--- src/rtl/ro_puf_eval_ctrl_if.sv ---
`default_nettype none
// ============================================================================
// Interface : ro_puf_eval_ctrl_if
// Purpose   : Bundle of the challenge/response handshake, oscillator drive
//             and debug count signals of the RO-PUF evaluation sequencer.
//             master = requester / oscillator array side,
//             slave  = sequencer side.
// Revision  : 1.0 - initial release
// ============================================================================
interface ro_puf_eval_ctrl_if #(
  parameter int NBITS = 8,
  parameter int SEL_W = 4,
  parameter int CNT_W = 16
);

  // Request side
  logic                 start;
  logic [2*SEL_W-1:0]   challenge;
  // Oscillator array
  logic                 ro_a;
  logic                 ro_b;
  logic                 ro_en;
  logic [SEL_W-1:0]     sel_a;
  logic [SEL_W-1:0]     sel_b;
  // Status and response
  logic                 busy;
  logic [NBITS-1:0]     resp;
  logic                 resp_valid;
  logic                 resp_ready;
  // Debug counts
  logic [CNT_W-1:0]     cnt_a_last;
  logic [CNT_W-1:0]     cnt_b_last;

  modport master (
    output start, challenge, ro_a, ro_b, resp_ready,
    input  ro_en, sel_a, sel_b, busy, resp, resp_valid, cnt_a_last, cnt_b_last
  );

  modport slave (
    input  start, challenge, ro_a, ro_b, resp_ready,
    output ro_en, sel_a, sel_b, busy, resp, resp_valid, cnt_a_last, cnt_b_last
  );

endinterface
`default_nettype wire

--- src/rtl/ro_puf_eval_ctrl.sv ---
`default_nettype none
// ============================================================================
// Module   : ro_puf_eval_ctrl
// Purpose  : Ring-oscillator PUF evaluation sequencer. For each of NBITS
//            oscillator pairs it enables the array, lets it settle, counts
//            synchronized rising edges of both oscillators over a fixed
//            window and records (count_a > count_b) as one response bit.
// Revision : 1.0 - initial release
// ============================================================================
module ro_puf_eval_ctrl #(
  parameter int NBITS  = 8,
  parameter int SEL_W  = 4,
  parameter int CNT_W  = 16,
  parameter int WINDOW = 1024,
  parameter int SETTLE = 8,
  parameter int GAP    = 2
) (
  input  logic              clk,
  input  logic              rst_n,
  ro_puf_eval_ctrl_if.slave ctrl_if
);

  // Phase timer only has to hold (longest phase - 1).
  localparam int TMAX = (WINDOW > SETTLE) ? ((WINDOW > GAP) ? WINDOW : GAP)
                                          : ((SETTLE > GAP) ? SETTLE : GAP);
  localparam int TW   = $clog2(TMAX);
  localparam int IW   = (NBITS > 1) ? $clog2(NBITS) : 1;

  localparam logic [TW-1:0]    T_SETTLE = TW'(SETTLE - 1);
  localparam logic [TW-1:0]    T_WINDOW = TW'(WINDOW - 1);
  localparam logic [TW-1:0]    T_GAP    = TW'(GAP - 1);
  localparam logic [IW-1:0]    LAST_IDX = IW'(NBITS - 1);
  localparam logic [CNT_W-1:0] CNT_MAX  = {CNT_W{1'b1}};

  typedef enum logic [2:0] {
    S_IDLE    = 3'd0,
    S_SETTLE  = 3'd1,
    S_MEASURE = 3'd2,
    S_COMPARE = 3'd3,
    S_GAP     = 3'd4,
    S_DONE    = 3'd5
  } state_t;

  state_t               state_q, state_d;
  logic [TW-1:0]        timer_q, timer_d;
  logic [IW-1:0]        idx_q, idx_d;
  logic [2*SEL_W-1:0]   chal_q, chal_d;
  logic                 load_sel;
  logic [SEL_W-1:0]     pair_a, pair_b;
  logic [SEL_W-1:0]     sel_a_q, sel_a_d;
  logic [SEL_W-1:0]     sel_b_q, sel_b_d;
  logic [NBITS-1:0]     resp_q, resp_d;
  logic                 resp_valid_q, resp_valid_d;
  logic [CNT_W-1:0]     cnt_a_q, cnt_a_d;
  logic [CNT_W-1:0]     cnt_b_q, cnt_b_d;
  logic [CNT_W-1:0]     cnt_a_last_q, cnt_a_last_d;
  logic [CNT_W-1:0]     cnt_b_last_q, cnt_b_last_d;
  logic [2:0]           sync_a_q, sync_b_q;
  logic                 rise_a, rise_b;

  // --------------------------------------------------------------------------
  // Oscillator inputs: bits [1:0] form the two-flop synchronizer, bit [2] is
  // the history flop used for rising-edge detection.
  // --------------------------------------------------------------------------
  // Shift raw oscillator levels into the clk domain.
  always_ff @(posedge clk or negedge rst_n) begin
    if (!rst_n) begin
      sync_a_q <= '0;
      sync_b_q <= '0;
    end else begin
      sync_a_q <= {sync_a_q[1:0], ctrl_if.ro_a};
      sync_b_q <= {sync_b_q[1:0], ctrl_if.ro_b};
    end
  end

  assign rise_a = sync_a_q[1] & ~sync_a_q[2];
  assign rise_b = sync_b_q[1] & ~sync_b_q[2];

  // Edge counters: cleared while settling, saturating count while measuring.
  always_comb begin
    cnt_a_d = cnt_a_q;
    cnt_b_d = cnt_b_q;
    if (state_q == S_SETTLE) begin
      cnt_a_d = '0;
      cnt_b_d = '0;
    end else if (state_q == S_MEASURE) begin
      if (rise_a && (cnt_a_q != CNT_MAX)) cnt_a_d = cnt_a_q + CNT_W'(1);
      if (rise_b && (cnt_b_q != CNT_MAX)) cnt_b_d = cnt_b_q + CNT_W'(1);
    end
  end

  // --------------------------------------------------------------------------
  // Sequencer next-state logic
  // --------------------------------------------------------------------------
  // Phase sequencing, challenge capture, response bit and debug count update.
  always_comb begin
    state_d      = state_q;
    timer_d      = timer_q;
    idx_d        = idx_q;
    chal_d       = chal_q;
    resp_d       = resp_q;
    resp_valid_d = 1'b0;
    cnt_a_last_d = cnt_a_last_q;
    cnt_b_last_d = cnt_b_last_q;
    load_sel     = 1'b0;

    case (state_q)
      S_IDLE: begin
        if (ctrl_if.start) begin
          chal_d   = ctrl_if.challenge;
          idx_d    = '0;
          resp_d   = '0;
          timer_d  = T_SETTLE;
          load_sel = 1'b1;
          state_d  = S_SETTLE;
        end
      end

      S_SETTLE: begin
        if (timer_q == '0) begin
          timer_d = T_WINDOW;
          state_d = S_MEASURE;
        end else begin
          timer_d = timer_q - TW'(1);
        end
      end

      S_MEASURE: begin
        if (timer_q == '0) begin
          state_d = S_COMPARE;
        end else begin
          timer_d = timer_q - TW'(1);
        end
      end

      S_COMPARE: begin
        // A tie yields 0 so equal oscillators never bias towards 1.
        resp_d[idx_q] = (cnt_a_q > cnt_b_q);
        cnt_a_last_d  = cnt_a_q;
        cnt_b_last_d  = cnt_b_q;
        timer_d       = T_GAP;
        state_d       = S_GAP;
      end

      S_GAP: begin
        if (timer_q != '0) begin
          timer_d = timer_q - TW'(1);
        end else if (idx_q == LAST_IDX) begin
          state_d = S_DONE;
        end else begin
          idx_d    = idx_q + IW'(1);
          timer_d  = T_SETTLE;
          load_sel = 1'b1;
          state_d  = S_SETTLE;
        end
      end

      S_DONE: begin
        // Valid is registered, so it appears one cycle after entering DONE
        // and clears on the same edge the handshake returns us to IDLE.
        if (resp_valid_q && ctrl_if.resp_ready) begin
          state_d = S_IDLE;
        end else begin
          resp_valid_d = 1'b1;
        end
      end

      default: begin
        state_d = S_IDLE;
      end
    endcase
  end

  // Pair selects for the pair being entered; B is nudged off A on collision.
  always_comb begin
    pair_a = chal_d[SEL_W-1:0] + SEL_W'(idx_d);
    pair_b = chal_d[2*SEL_W-1:SEL_W] + SEL_W'(idx_d);
    if (pair_b == pair_a) pair_b = pair_a ^ SEL_W'(1);
  end

  // Selects only change on entry to SETTLE and stay put through GAP.
  always_comb begin
    sel_a_d = sel_a_q;
    sel_b_d = sel_b_q;
    if (load_sel) begin
      sel_a_d = pair_a;
      sel_b_d = pair_b;
    end
  end

  // Sequencer and result registers.
  always_ff @(posedge clk or negedge rst_n) begin
    if (!rst_n) begin
      state_q      <= S_IDLE;
      timer_q      <= '0;
      idx_q        <= '0;
      chal_q       <= '0;
      sel_a_q      <= '0;
      sel_b_q      <= '0;
      resp_q       <= '0;
      resp_valid_q <= 1'b0;
      cnt_a_q      <= '0;
      cnt_b_q      <= '0;
      cnt_a_last_q <= '0;
      cnt_b_last_q <= '0;
    end else begin
      state_q      <= state_d;
      timer_q      <= timer_d;
      idx_q        <= idx_d;
      chal_q       <= chal_d;
      sel_a_q      <= sel_a_d;
      sel_b_q      <= sel_b_d;
      resp_q       <= resp_d;
      resp_valid_q <= resp_valid_d;
      cnt_a_q      <= cnt_a_d;
      cnt_b_q      <= cnt_b_d;
      cnt_a_last_q <= cnt_a_last_d;
      cnt_b_last_q <= cnt_b_last_d;
    end
  end

  // --------------------------------------------------------------------------
  // Outputs. The enable decodes the state register directly so it falls the
  // instant reset is asserted, without waiting for a clock edge.
  // --------------------------------------------------------------------------
  assign ctrl_if.ro_en      = (state_q == S_SETTLE) || (state_q == S_MEASURE);
  assign ctrl_if.busy       = (state_q != S_IDLE);
  assign ctrl_if.sel_a      = sel_a_q;
  assign ctrl_if.sel_b      = sel_b_q;
  assign ctrl_if.resp       = resp_q;
  assign ctrl_if.resp_valid = resp_valid_q;
  assign ctrl_if.cnt_a_last = cnt_a_last_q;
  assign ctrl_if.cnt_b_last = cnt_b_last_q;

endmodule
`default_nettype wire
--- src/flat_wrapper.sv ---
// flat-port wrapper written by rule: the top's interface ports become plain ports
module ro_puf_eval_ctrl_flat 
#(
  parameter int NBITS  = 8,
  parameter int SEL_W  = 4,
  parameter int CNT_W  = 16,
  parameter int WINDOW = 1024,
  parameter int SETTLE = 8,
  parameter int GAP    = 2
)
  (clk, rst_n, ctrl_if_start, ctrl_if_challenge, ctrl_if_ro_a, ctrl_if_ro_b, ctrl_if_resp_ready, ctrl_if_ro_en, ctrl_if_sel_a, ctrl_if_sel_b, ctrl_if_busy, ctrl_if_resp, ctrl_if_resp_valid, ctrl_if_cnt_a_last, ctrl_if_cnt_b_last);
  ro_puf_eval_ctrl_if #(.NBITS(NBITS), .SEL_W(SEL_W), .CNT_W(CNT_W)) ctrl_if_i ();
  input  logic clk;
  input  logic rst_n;
  input wire logic [$bits(ctrl_if_i.start)-1:0] ctrl_if_start;
  input wire logic [$bits(ctrl_if_i.challenge)-1:0] ctrl_if_challenge;
  input wire logic [$bits(ctrl_if_i.ro_a)-1:0] ctrl_if_ro_a;
  input wire logic [$bits(ctrl_if_i.ro_b)-1:0] ctrl_if_ro_b;
  input wire logic [$bits(ctrl_if_i.resp_ready)-1:0] ctrl_if_resp_ready;
  output wire logic [$bits(ctrl_if_i.ro_en)-1:0] ctrl_if_ro_en;
  output wire logic [$bits(ctrl_if_i.sel_a)-1:0] ctrl_if_sel_a;
  output wire logic [$bits(ctrl_if_i.sel_b)-1:0] ctrl_if_sel_b;
  output wire logic [$bits(ctrl_if_i.busy)-1:0] ctrl_if_busy;
  output wire logic [$bits(ctrl_if_i.resp)-1:0] ctrl_if_resp;
  output wire logic [$bits(ctrl_if_i.resp_valid)-1:0] ctrl_if_resp_valid;
  output wire logic [$bits(ctrl_if_i.cnt_a_last)-1:0] ctrl_if_cnt_a_last;
  output wire logic [$bits(ctrl_if_i.cnt_b_last)-1:0] ctrl_if_cnt_b_last;
  assign ctrl_if_i.start = ctrl_if_start;
  assign ctrl_if_i.challenge = ctrl_if_challenge;
  assign ctrl_if_i.ro_a = ctrl_if_ro_a;
  assign ctrl_if_i.ro_b = ctrl_if_ro_b;
  assign ctrl_if_i.resp_ready = ctrl_if_resp_ready;
  assign ctrl_if_ro_en = ctrl_if_i.ro_en;
  assign ctrl_if_sel_a = ctrl_if_i.sel_a;
  assign ctrl_if_sel_b = ctrl_if_i.sel_b;
  assign ctrl_if_busy = ctrl_if_i.busy;
  assign ctrl_if_resp = ctrl_if_i.resp;
  assign ctrl_if_resp_valid = ctrl_if_i.resp_valid;
  assign ctrl_if_cnt_a_last = ctrl_if_i.cnt_a_last;
  assign ctrl_if_cnt_b_last = ctrl_if_i.cnt_b_last;
  ro_puf_eval_ctrl #(.NBITS(NBITS), .SEL_W(SEL_W), .CNT_W(CNT_W), .WINDOW(WINDOW), .SETTLE(SETTLE), .GAP(GAP)) u_core (.clk(clk), .rst_n(rst_n), .ctrl_if(ctrl_if_i));
endmodule
--- config.mk ---
export PLATFORM = ihp-sg13g2
export DESIGN_NAME = ro_puf_eval_ctrl_flat
export DESIGN_NICKNAME = d
export VERILOG_FILES = /design/src/rtl/ro_puf_eval_ctrl_if.sv /design/src/rtl/ro_puf_eval_ctrl.sv /design/src/flat_wrapper.sv
export SDC_FILE = /design/constraint.sdc
export NUM_CORES = 1
export LEC_CHECK = 0
export ABC_AREA = 1
export BUFFER_PORTS_ARGS = -buffer_cell sg13g2_buf_2
export CAP_MARGIN = 20
export CORE_AREA = 22 22 181 184
export DETAILED_ROUTE_END_ITERATION = 12
export DIE_AREA = 0 0 203 206
export PLACE_DENSITY_LB_ADDON = 0.2
export SYNTH_ARGS = -nofsm -noshare
export SYNTH_HDL_FRONTEND = slang
export SYNTH_SLANG_ARGS = --single-unit
--- constraint.sdc ---
create_clock -name clk -period 2.3 [get_ports clk]
set_input_delay 0.23 -clock clk [delete_from_list [all_inputs] [get_ports clk]]
set_output_delay 0.23 -clock clk [all_outputs]
set_load 0.1 [all_outputs]
## Yosys cells after proc, flatten, opt, wreduce, memory -nomap -nowiden

Cells that the tools add are included.

- Input port bits: 14
- Register bits after elaboration: 111

- Bitwise operators: 5
- $lt $le $gt $ge: 3
- Mux-type cells: 37
- Equality and inequality tests: 16
- Reduce and logical (&&, ||, !) cells: 19
- $add $sub $neg: 6

Operators by type and width:

| operator | count |
|---|---|
| 16-bit two-way mux | 6 |
| 10-bit two-way mux | 5 |
| 10-bit case mux with 5 select lines | 1 |
| 16-bit by 1-bit adder with 16-bit output, second input constant | 2 |
| 16-bit != test, second input constant | 2 |
| 3-bit two-way mux | 9 |
| 8-bit two-way mux | 3 |
| 3-bit case mux with 6 select lines | 1 |
| 16-bit > comparator | 1 |
| 8-bit case mux with 2 select lines | 1 |
| 10-bit zero test | 1 |
| 2-bit != test, second input constant | 5 |
| 10-bit nonzero test | 1 |
| 10-bit by 1-bit subtractor with 10-bit output, second input constant | 1 |
| 3-bit == test, second input constant | 3 |
| 4-bit by 3-bit adder with 4-bit output | 2 |
| 8-bit bitwise mux | 1 |
| 2-bit nonzero test | 4 |
| 3-bit by 2-bit == test with 1-bit output, second input constant | 2 |
| 1-bit two-way mux | 6 |
| 3-bit case mux with 2 select lines | 1 |
| 2-bit AND reduction | 3 |
| 5-bit AND reduction | 1 |
| 5-bit nonzero test | 1 |
| 17 further kinds | 23 |

## Logic depth before layout (Yosys ltp)

Gate-level depths: netlist of run 1.

- Depth after elaboration: 7
- Mapped depth: 21

## Least setup slack after synthesis of run 1

No wires, ideal clock.

- Path type: reg2reg
- Start: reg u_core.state_q[0]
- End: reg u_core.sel_b_q[0] (netlist: u_core.ctrl_if.sel_b[0])
- Required time: 2.179 ns
- Setup time: 0.121 ns
- Stages on the path, launching flop included: 17
- Slack: 0.330 ns
- Data arrival time: 1.849 ns
- Clock period less this slack: 1.970 ns
- Path through: dfrbpq_1 -> nor2_1 -> nand2_2 -> nor2b_2 -> inv_2 -> buf_4 -> buf_4 -> o21ai_1 -> nand3_1 -> nand2_2 -> xor2_1 -> nor2_1 -> nor3_2 -> nand2_1 -> nand2_1 -> nand3_1 -> nand2_1

- Longest elaborated chain between the ends: 5

Ends and longest elaborated chain:

| what | RTL line | source |
|---|---|---|
| from (decl) | ro_puf_eval_ctrl.sv:44 | `state_t state_q, state_d;` |
| from (signal assigned) | ro_puf_eval_ctrl.sv:207 | `state_q <= state_d;` |
| 3-bit == test or 3-bit zero test (tied branches) | ro_puf_eval_ctrl.sv:107 | `case (state_q)` |
| 3-bit case mux with 2 select lines or 8-bit two-way mux (tied branches) | ro_puf_eval_ctrl.sv:107 |  |
| 4-bit by 3-bit adder with 4-bit output, on equally long branches | ro_puf_eval_ctrl.sv:177, ro_puf_eval_ctrl.sv:176 |  |
| 4-bit == test or 1-bit NOT (tied branches) | n/a |  |
| 4-bit two-way mux | ro_puf_eval_ctrl.sv:178 | `if (pair_b == pair_a) pair_b = pair_a ^ SEL_W'(1);` |
| to (signal assigned) | ro_puf_eval_ctrl.sv:212 | `sel_b_q <= sel_b_d;` |
| to (decl) | ro_puf_eval_ctrl.sv:51 | `logic [SEL_W-1:0] sel_b_q, sel_b_d;` |

Parallel ways exist; a longest one is shown, timed or not.
A chain may end at the register's enable or synchronous reset.

## Worst setup path after layout of run 1

- Start: reg u_core.timer_q[0]
- End: reg u_core.sel_b_q[0] (netlist: u_core.ctrl_if.sel_b[0])

- Longest elaborated chain between the ends: 6

Ends and longest elaborated chain:

| what | RTL line | source |
|---|---|---|
| from (decl) | ro_puf_eval_ctrl.sv:45 | `logic [TW-1:0] timer_q, timer_d;` |
| from (signal assigned) | ro_puf_eval_ctrl.sv:208 | `timer_q <= timer_d;` |
| 10-bit nonzero test (*) | ro_puf_eval_ctrl.sv:146 | `if (timer_q != '0) begin` |
| 3-bit two-way mux | ro_puf_eval_ctrl.sv:146 |  |
| 3-bit case mux with 2 select lines | ro_puf_eval_ctrl.sv:107 |  |
| 4-bit by 3-bit adder with 4-bit output, on equally long branches | ro_puf_eval_ctrl.sv:177, ro_puf_eval_ctrl.sv:176 |  |
| 4-bit == test or 1-bit NOT (tied branches) | n/a |  |
| 4-bit two-way mux | ro_puf_eval_ctrl.sv:178 |  |

Mark *: on every way between the ends. The rest lies on a longest branch, timed or not.

==> out/results.tsv, run 1 <==
metric	value	unit
status	finished, violations left	
violations	fanout limit	
dr.pass1.iters	4	
nWellTaps	0	
total_power	6.598	mW
cts_tree	done	
netlist_area	9898	µm²
holdWs	0.02701	ns
synth_compound_area_share	10.28	%
cp-end-kind	register	
syn_to_final_growth	15.31	%
dp.cells	737	
min_period	2.063	ns
vias	4551	
netSwitchingPower	1.985	mW
worstPathArrival	2.25	ns
p_clk_share	24.0	%
cts_max_level	4	
port_buffers	64	
dpl.hpwl	15.21	mm
drt_iter0_drc	206	
critPathKind	register to register	
yosysSeqAreaShare	54.94	%
rrSetupSlack	0.24	ns
cp_num_buf_inv	0	
grt_use_total	6.241	%
final_cell_count_no_fill	756	
muxShareOfSynthArea	0.5500	%
die_area	41820	µm²
clock.fmax	0.4847	GHz
grt_pass1_wl	30.38	mm
ys_ff_latch	111	
setup_tns	0	ns
syn-mean-instance-area	15.30	µm²
critPathTopFamily	simple AND/OR/NAND/NOR gates	
fin_util	45.25	%
finalClockSkew	0.02169	ns
synthSimpleGateAreaFrac	25.70	%
maxSlewHeadroom	79.33	%
max_stage_delay	0.22	ns
crit_fanout	4	
initial_utilization	39.24	%
worst_pin_slew	0.5183	ns
place.gp.congestion	0.5210	
power_frac_seq	48.1	%
cp-start-kind	register	
ir_worst_vdd	7.623	mV
finalMaxSlewViolations	0	
rows	42	
root_buffer	buf_8	
netlist_instances	647	
leakagePower	920.3	nW
clock-sinks	111	
syn_nets	661	
clock_latency	0.31	ns
clockBufferDepth	2	
path_clk_slew	0.03	ns
ctsHoldBuffers	0	
cts_resized	0	
design.core.area	25220	µm²
required	2.49	ns
crit_top_cell	nand2_1	
nNetsFinal	771	
yosysUniqueCellTypes	29	
min_period_over_period	89.70	%
antenna_found_initial	0	
hold_path_class	input pin to register	
num_antenna_cells	0	
dieWidth	203	µm
cpMaxStageDelayCell	nand3_1	
fp.dieH	206	µm
intPower	4.613	mW
finalSetupViolCount	0	
synth_comb_area_leader	simple AND/OR/NAND/NOR gates	
yosysWarnings	1	
routed_wl	18.91	mm
ant_nets	0	
rsz0062_at_grt	no	
grt_pass1_vias	4741	
p_comb_share	27.9	%
p_sw_share	30.08	%
cts_buffers	17	
drv_fanout	1	
drc_errors	0	
drive_gt1_share	15.34	%
synth-xor-area-share	1.613	%
maxCapViolCount	0	
worstPathCellList	nor2_2 -> nand4_1 -> nor3_2 -> nand3_1 -> a21oi_1 -> nand2_2 -> a21oi_1 -> nand2_2 -> nand2_1 -> xor2_1 -> nor2_1 -> nor3_2 -> nand2_1 -> nand2_1 -> nand3_1 -> nand2_1	
ios	65	
wl_per_cell	25.01	µm
grt.overflow.total	0	
hold_viol	0	
vias_per_cell	6.020	
grt_max_degree	17	
powerDensity	578.2	nW/µm²
-- area by class of cell --
cell class                 count  area, µm²
clock buffer                  17      749.3
clock inverter                 1      5.443
fill                        1533      13810
inverter                      92      515.3
multi-input combinational    424       3776
sequential                   111       5438
timing repair buffer         111      929.0
-- sequential cells by signal, indices dropped and copies added, names as in the netlist, 4 cells and up --
| register | count |
|---|---|
| u_core.ctrl_if.resp | 8 |
| u_core.cnt_b_q | 16 |
| u_core.ctrl_if.cnt_a_last | 16 |
| u_core.chal_q | 8 |
| u_core.ctrl_if.cnt_b_last | 16 |
| u_core.ctrl_if.sel_a | 4 |
| u_core.timer_q | 10 |
| u_core.cnt_a_q | 16 |
| u_core.ctrl_if.sel_b | 4 |
-- layout by cell type (no fill, tap or decap) --
cell      count
a21o_1        1
a21oi_1      31
a221oi_1      5
a22oi_1       9
and2_1        3
buf_1        46
buf_16       16
buf_2        64
buf_4         1
buf_8         1
dfrbpq_1    111
inv_1        87
inv_2         5
inv_4         1
mux2_1        3
nand2_1      80
nand2_2      22
nand2b_1     10
nand3_1      25
nand3b_1      3
nand4_1       7
nor2_1       87
nor2_2        3
nor2b_1       7
nor2b_2       1
nor3_1       47
nor3_2        2
nor4_1        6
o21ai_1      61
xnor2_1       9
xor2_1        2
-- kinds of logic (layout without fill, tap and decap cells) --
logic type / count (synthesis) / count (layout)
and+or+nand+nor: 303 / 303
buffers and inverters: 112 / 221
DFF: 111 / 111
AOI/OAI and AO/OA: 107 / 107
xor gates and xnor gates: 11 / 11
muxes: 3 / 3
-- cell usage after synthesis --
| cell | number | area (µm²) |
|---|---|---|
| a21o_1 | 1 | 12.70 |
| a21oi_1 | 31 | 281.2 |
| a221oi_1 | 5 | 72.58 |
| a22oi_1 | 9 | 97.64 |
| and2_1 | 3 | 27.22 |
| buf_1 | 16 | 116.1 |
| buf_2 | 1 | 9.072 |
| buf_4 | 3 | 43.55 |
| dfrbpq_1 | 111 | 5438 |
| inv_1 | 86 | 468.1 |
| inv_2 | 5 | 36.29 |
| inv_4 | 1 | 10.89 |
| mux2_1 | 3 | 54.43 |
| nand2_1 | 80 | 580.6 |
| nand2_2 | 22 | 239.5 |
| nand2b_1 | 10 | 90.72 |
| nand3_1 | 25 | 226.8 |
| nand3b_1 | 3 | 38.10 |
| nand4_1 | 7 | 76.20 |
| nor2_1 | 87 | 631.4 |
| nor2_2 | 3 | 32.66 |
| nor2b_1 | 7 | 63.50 |
| nor2b_2 | 1 | 12.70 |
| nor3_1 | 47 | 426.4 |
| nor3_2 | 2 | 32.66 |
| nor4_1 | 6 | 65.32 |
| o21ai_1 | 61 | 553.4 |
| xnor2_1 | 9 | 130.6 |
| xor2_1 | 2 | 29.03 |
-- metal layers --
layer / GRT usage (%) / wire, µm / up-vias
Metal1: - / - / 2425
Metal2: 15.62 / 10330 / 2088
Metal4: 0 / 179 / 2
Metal5: 0 / 8 / -
Metal3: 10.01 / 8387 / 36
-- power by group through the flow --
stage               Sequential (mW)  Combinational [mW]  Clock (mW)
floorplan                      3.51                1.08           0
global placement               3.19                1.81           0
detailed placement             3.20                1.85           0
CTS                            3.17                1.85        1.61
global route                   3.19                2.03        1.69
finish                         3.17                1.84        1.58
-- timing repair --
action                     4_1_cts  5_1_grt
hold endpoints to repair         0        0
setup buffers                    0        1
setup endpoints to repair        0        1
-- final timing paths --
| kind | startpoint | to | depth (start not counted) |
|---|---|---|---|
| setup reg to reg | u_core.timer_q[0] | u_core.ctrl_if.sel_b[0] | 16 |
| setup / recovery | u_core.timer_q[0] | u_core.ctrl_if.sel_b[0] | 16 |
| min in group asynchronous | rst_n | u_core.ctrl_if.resp[4] | 1 |
| max in group asynchronous | rst_n | u_core.cnt_a_q[0] | 3 |
| hold / removal | ctrl_if_ro_b | u_core.sync_b_q[0] | 1 |
| hold reg to reg | u_core.sync_a_q[0] | u_core.sync_a_q[1] | 0 |
-- through the flow --
stage	instance area, µm²	setup slack (ns)
after global placement	10640	0.1680
after detailed placement	10640	0.1348
after global routing	11410	0.06880
final	11410	0.2369
after CTS	11400	0.1390
after floorplan	9898	0.3302
Power figures use the tool's default switching activity.
==> run 2, diff against run 1 <==
--- a/config.mk
+++ b/config.mk
@@ -11,7 +11,7 @@
 export CORE_AREA = 22 22 181 184
 export DETAILED_ROUTE_END_ITERATION = 12
 export DIE_AREA = 0 0 203 206
-export PLACE_DENSITY_LB_ADDON = 0.2
+export PLACE_DENSITY = 0.62
 export SYNTH_ARGS = -nofsm -noshare
 export SYNTH_HDL_FRONTEND = slang
 export SYNTH_SLANG_ARGS = --single-unit
==> constraint.sdc (replaced) <==
create_clock -name clk -period 2.4 [get_ports clk]
set_input_delay 0.24 -clock clk [delete_from_list [all_inputs] [get_ports clk]]
set_output_delay 0.24 -clock clk [all_outputs]
set_load 0.05 [all_outputs]
==> out/results.tsv, run 2 (synthesized netlist as in run 1, its figures left out) <==
metric	value	unit	change
rsz0062_at_grt	no		unchanged
path_clk_slew	0.03	ns	about the same
min_period_over_period	87.68	%	was 89.70%
finalMaxSlewViolations	0		unchanged
drive_gt1_share	15.92	%	was 15.34%
max_stage_delay	0.23	ns	was 0.22 ns
finalClockSkew	0.008591	ns	was 0.02169 ns
hold_viol	0		unchanged
holdPathStages	1		unchanged
nNetsFinal	769		was 771
syn_to_final_growth	15.18	%	was 15.31%
dpl.hpwl	14.80	mm	was 15.21 mm
maxSlewHeadroom	79.64	%	was 79.33%
hold_end	u_core.sync_a_q[0]		was u_core.sync_b_q[0]
grt.overflow.total	0		unchanged
r2r-start	u_core.timer_q[0]		unchanged
drc_errors	0		unchanged
min-delay-start	ctrl_if_ro_a		was ctrl_if_ro_b
die_area	41820	µm²	unchanged
root_buffer	buf_8		unchanged
grt_use_total	5.990	%	was 6.241%
antenna_found_initial	0		unchanged
dr.pass1.iters	4		unchanged
port_buffers	64		unchanged
worstPathCellList	nor2_2 -> nand4_1 -> buf_2 -> nor3_2 -> nand3_1 -> inv_2 -> nand4_1 -> nand3_1 -> nand2_2 -> xnor2_1 -> nor2_1 -> nor3_2 -> nand2_1 -> nand2_1 -> nand3_1 -> nand2_1		was nor2_2 -> nand4_1 -> nor3_2 -> nand3_1 -> a21oi_1 -> nand2_2 -> a21oi_1 -> nand2_2 -> nand2_1 -> xor2_1 -> nor2_1 -> nor3_2 -> nand2_1 -> nand2_1 -> nand3_1 -> nand2_1
r2r_cells	16		unchanged
r2r_end	u_core.ctrl_if.sel_b[0]		unchanged
worstPathArrival	2.28	ns	was 2.25 ns
finalInstanceArea	11400	µm²	was 11410 µm²
grt_max_degree	17		unchanged
powerDensity	533.2	nW/µm²	was 578.2 nW/µm²
cts_buffers	17		unchanged
status	finished, violations left		unchanged
cpMaxStageDelayCell	nand4_1		was nand3_1
leakagePower	922.1	nW	was 920.3 nW
cp-start-kind	register		unchanged
rows	42		unchanged
min_period	2.104	ns	was 2.063 ns
cp-end-kind	register		unchanged
grt_pass1_wl	29.28	mm	was 30.38 mm
cts_resized	0		unchanged
violations	fanout limit		unchanged
vias	4562		was 4551
routed_wl	18.40	mm	was 18.91 mm
drt_iter0_drc	267		was 206
critPathKind	register to register		unchanged
ant_nets	0		unchanged
cp_num_buf_inv	2		was 0
num_antenna_cells	0		unchanged
clock-sinks	111		unchanged
maxCapViolCount	0		unchanged
grt_pass1_vias	4643		was 4741
ir_worst_vdd	7.102	mV	was 7.623 mV
initial_utilization	39.24	%	unchanged
cts_max_level	4		unchanged
required	2.58	ns	was 2.49 ns
fp.dieH	206	µm	unchanged
crit_fanout	4		unchanged
critPathTopFamily	simple AND/OR/NAND/NOR gates		unchanged
hold_path_class	input pin to register		unchanged
wl_per_cell	24.40	µm	was 25.01 µm
vias_per_cell	6.050		was 6.020
clock_latency	0.30	ns	was 0.31 ns
final_common_cell	dfrbpq_1		unchanged
worst_pin_slew	0.5106	ns	was 0.5183 ns
clockBufferDepth	2		unchanged
place_area	10630	µm²	was 10640 µm²
place.gp.congestion	0.5236		was 0.5210
setup_tns	0	ns	unchanged
clock.fmax	0.4752	GHz	was 0.4847 GHz
drv_fanout	1		unchanged
design.core.area	25220	µm²	unchanged
cts_tree	done		unchanged
nWellTaps	0		unchanged
ios	65		unchanged
final_cell_mix	111 x dfrbpq_1, 87 x nor2_1, 87 x inv_1		unchanged
dieWidth	203	µm	unchanged
rrSetupSlack	0.30	ns	was 0.24 ns
finalSetupViolCount	0		unchanged
run 2: worst reg2reg max path, delay by kind of cell (launching register included):
family                    cells  stage delay [ns]
DFF                           1             0.21
buffers and inverters         2             0.20
xor gates and xnor gates      1             0.13
and+or+nand+nor              13             1.47
run 2: layer usage:
metal	wire length [µm]	vias to the layer above	GRT usage, %	part of all wire [%]
Metal1	-	2411	-	-
Metal2	9872	2079	14.92	54
Metal3	8113	68	9.518	44
Metal4	397	4	0.1930	2.2
Metal5	11	-	0	0.060
run 2: layout make-up:
cell class	count	area, µm²
clock buffers	17	749.3
clock inverters	1	5.443
fillers	1521	13820
inverters	92	515.3
multi-input cells	424	3776
flip-flops and latches	111	5438
repair buffers	109	916.3
run 2: worst max-delay path by stage:
stage | from | end | slack, ns | cells past startpoint
2_1_floorplan | u_core.state_q[0] | u_core.ctrl_if.sel_b[0] | 0.58 | 16
4_1_cts | u_core.timer_q[0] | u_core.ctrl_if.sel_b[0] | 0.17 | 15
6_report | u_core.timer_q[0] | u_core.ctrl_if.sel_b[0] | 0.30 | 16
3_5_place_dp | u_core.timer_q[0] | u_core.ctrl_if.sel_b[0] | 0.19 | 15
3_3_place_gp | u_core.timer_q[0] | u_core.ctrl_if.sel_b[0] | 0.24 | 15
5_1_grt | u_core.timer_q[0] | u_core.ctrl_if.sel_b[0] | 0.08 | 16
run 2: through the flow:
stage	hold slack [ns]	utilization [%]	total power [mW]	setup WS [ns]	instances
finish	0.03357	45.19	6.078	0.2956	754
global route	0.01491	45.19	6.364	0.08366	754
CTS	0.03406	45.13	6.120	0.1743	752
detailed placement	0.1861	42.14	4.593	0.1893	734
global placement	0.1857	42.14	4.563	0.2403	734
floorplan	0.1836	-	4.191	0.5756	647
run 2: power breakdown:
group | total (mW) | internal [mW] | switching [mW]
clock | 1.50 | 0.999 | 0.505
combinational | 1.54 | 0.496 | 1.04
sequential | 3.04 | 2.93 | 0.108
run 2: what timing repair did:
item | 4_1_cts | 5_1_grt
setup endpoints to repair | 0 | 1
setup buffers | 0 | 2
hold buffers | 0 | 0
==> run 3, diff against run 2 <==
--- a/config.mk
+++ b/config.mk
@@ -8,10 +8,12 @@
 export ABC_AREA = 1
 export BUFFER_PORTS_ARGS = -buffer_cell sg13g2_buf_2
 export CAP_MARGIN = 20
+export CELL_PAD_IN_SITES_DETAIL_PLACEMENT = 0
+export CELL_PAD_IN_SITES_GLOBAL_PLACEMENT = 1
 export CORE_AREA = 22 22 181 184
 export DETAILED_ROUTE_END_ITERATION = 12
 export DIE_AREA = 0 0 203 206
-export PLACE_DENSITY = 0.62
+export PLACE_DENSITY = 0.74
 export SYNTH_ARGS = -nofsm -noshare
 export SYNTH_HDL_FRONTEND = slang
 export SYNTH_SLANG_ARGS = --single-unit
==> out/results.tsv, run 3 (synthesized netlist as in run 1, its figures left out) <==
metric	value	unit	change
worst_pin_slew	0.5263	ns	was 0.5106 ns
min_period_over_period	89.30	%	was 87.68%
highest_layer	Metal4		was Metal5
cp-start-kind	register		unchanged
ir_worst_vdd	7.357	mV	was 7.102 mV
r2r_end	u_core.ctrl_if.sel_b[0]		unchanged
routed_wl	19.11	mm	was 18.40 mm
violations	fanout limit		unchanged
antenna_found_initial	0		unchanged
wl_metal3	8.452	mm	was 8.113 mm
final_cell_mix	111 x dfrbpq_1, 87 x nor2_1, 87 x inv_1		unchanged
vias_per_cell	6.102		was 6.050
grt_pass1_wl	29.86	mm	was 29.28 mm
final_common_cell	dfrbpq_1		unchanged
leakagePower	918.5	nW	was 922.1 nW
drive_gt1_share	15.52	%	was 15.92%
grt_pass1_vias	4645		was 4643
setup_tns	0	ns	unchanged
min-delay-start	ctrl_if_ro_a		unchanged
dr.pass1.iters	4		unchanged
hold_end	u_core.sync_a_q[0]		unchanged
hold_path_class	input pin to register		unchanged
status	finished, violations left		unchanged
wl_metal2	10.28	mm	was 9.872 mm
grt_use_total	6.199	%	was 5.990%
path_clk_slew	0.03	ns	about the same
critPathKind	register to register		unchanged
r2r_cells	16		unchanged
dpl.hpwl	15.27	mm	was 14.80 mm
nWellTaps	0		unchanged
place_area	10620	µm²	was 10630 µm²
cts_max_level	4		unchanged
finalMaxSlewViolations	0		unchanged
maxCapViolCount	0		unchanged
crit_fanout	4		unchanged
maxSlewHeadroom	79.01	%	was 79.64%
vias	4601		was 4562
die_area	41820	µm²	unchanged
dieWidth	203	µm	unchanged
place.gp.congestion	0.5289		was 0.5236
clock-sinks	111		unchanged
port_buffers	64		unchanged
design.core.area	25220	µm²	unchanged
syn_to_final_growth	15.18	%	unchanged
drv_fanout	1		unchanged
wl_metal4	378	µm	was 397 µm
fin_util	45.19	%	unchanged
finalClockSkew	0.004913	ns	was 0.008591 ns
drc_errors	0		unchanged
finalInstanceArea	11400	µm²	unchanged
ctsHoldBuffers	0		unchanged
clock.fmax	0.4666	GHz	was 0.4752 GHz
cts_buffers	17		unchanged
clockBufferDepth	2		unchanged
hold_viol	0		unchanged
ant_nets	0		unchanged
num_antenna_cells	0		unchanged
required	2.58	ns	about the same
initial_utilization	39.24	%	unchanged
cts_tree	done		unchanged
holdPathStages	1		unchanged
rows	42		unchanged
clock_latency	0.30	ns	about the same
wl_per_cell	25.35	µm	was 24.40 µm
final_cell_count_no_fill	754		unchanged
root_buffer	buf_8		unchanged
cts_resized	0		unchanged
min_period	2.143	ns	was 2.104 ns
rrSetupSlack	0.26	ns	was 0.30 ns
total_power	6.098	mW	was 6.078 mW
fp.dieH	206	µm	unchanged
grt_max_degree	17		unchanged
cp-end-kind	register		unchanged
drt_iter0_drc	139		was 267
nNetsFinal	769		unchanged
finalSetupViolCount	0		unchanged
ios	65		unchanged
r2r-start	u_core.timer_q[0]		unchanged
grt.overflow.total	0		unchanged
rsz0062_at_grt	no		unchanged
powerDensity	534.9	nW/µm²	was 533.2 nW/µm²
worstPathArrival	2.32	ns	was 2.28 ns
dp.cells	733		was 734
run 3: changes by cell type in the layout (fill, tap and decap cells not counted):
| cell | previous run | this run |
|---|---|---|
| buf_1 | 40 | 43 |
| buf_2 | 69 | 65 |
| buf_4 | 0 | 1 |
run 3: worst max-delay path by stage:
stage                      startpoint  slack (ns)                       to  depth (start not counted)
finish              u_core.timer_q[0]        0.26  u_core.ctrl_if.sel_b[0]                         16
global route        u_core.timer_q[0]        0.07  u_core.ctrl_if.sel_b[0]                         16
CTS                 u_core.timer_q[0]        0.12  u_core.ctrl_if.sel_b[0]                         15
detailed placement  u_core.timer_q[0]        0.13  u_core.ctrl_if.sel_b[0]                         15
global placement    u_core.timer_q[0]        0.14  u_core.ctrl_if.sel_b[0]                         15
floorplan           u_core.state_q[0]        0.58  u_core.ctrl_if.sel_b[0]                         16
run 3: repair_timing:
action,CTS,global route
endpoints found under the setup margin,0,1
setup buffers,0,3
endpoints found under the hold margin,0,0
run 3: layout make-up:
class | instances | area, µm²
Fill cell | 1545 | 13820
Sequential cell | 111 | 5438
Multi-Input combinational cell | 424 | 3776
Timing Repair Buffer | 109 | 916.3
Clock buffer | 17 | 749.3
Inverter | 92 | 515.3
Clock inverter | 1 | 5.443
run 3: power breakdown:
group / internal, mW / switching [mW] / total (mW)
Combinational: 0.492 / 1.05 / 1.54
Sequential: 2.93 / 0.108 / 3.04
Clock: 0.999 / 0.518 / 1.52
Total: 4.42 / 1.68 / 6.10
run 3: metal layers:
layer   global-route usage, %  vias to the layer above
Metal5                      0                        -
Metal4                0.02145                        0
Metal3                  9.958                       92
Metal2                  15.47                     2098
Metal1                      -                     2411
run 3: critical path, stage by stage, from the launching register on:
cell      delay [ns]
dfrbpq_1        0.21
nor2_2          0.11
nand4_1         0.20
nor3_2          0.16
nand3_1         0.23
a21oi_1         0.14
nand2_2         0.08
a21oi_1         0.17
nand2_2         0.08
nand2_1         0.07
xor2_1          0.14
nor2_1          0.06
nor3_2          0.12
nand2_1         0.07
nand2_1         0.04
nand3_1         0.08
nand2_1         0.05
run 3: per-stage QoR:
step,hold WS [ns],setup slack [ns]
final,0.03060,0.2567
after global routing,0.007162,0.06752
after CTS,0.01550,0.1210
after detailed placement,0.1842,0.1284
after global placement,0.1840,0.1413
after floorplan,0.1836,0.5756
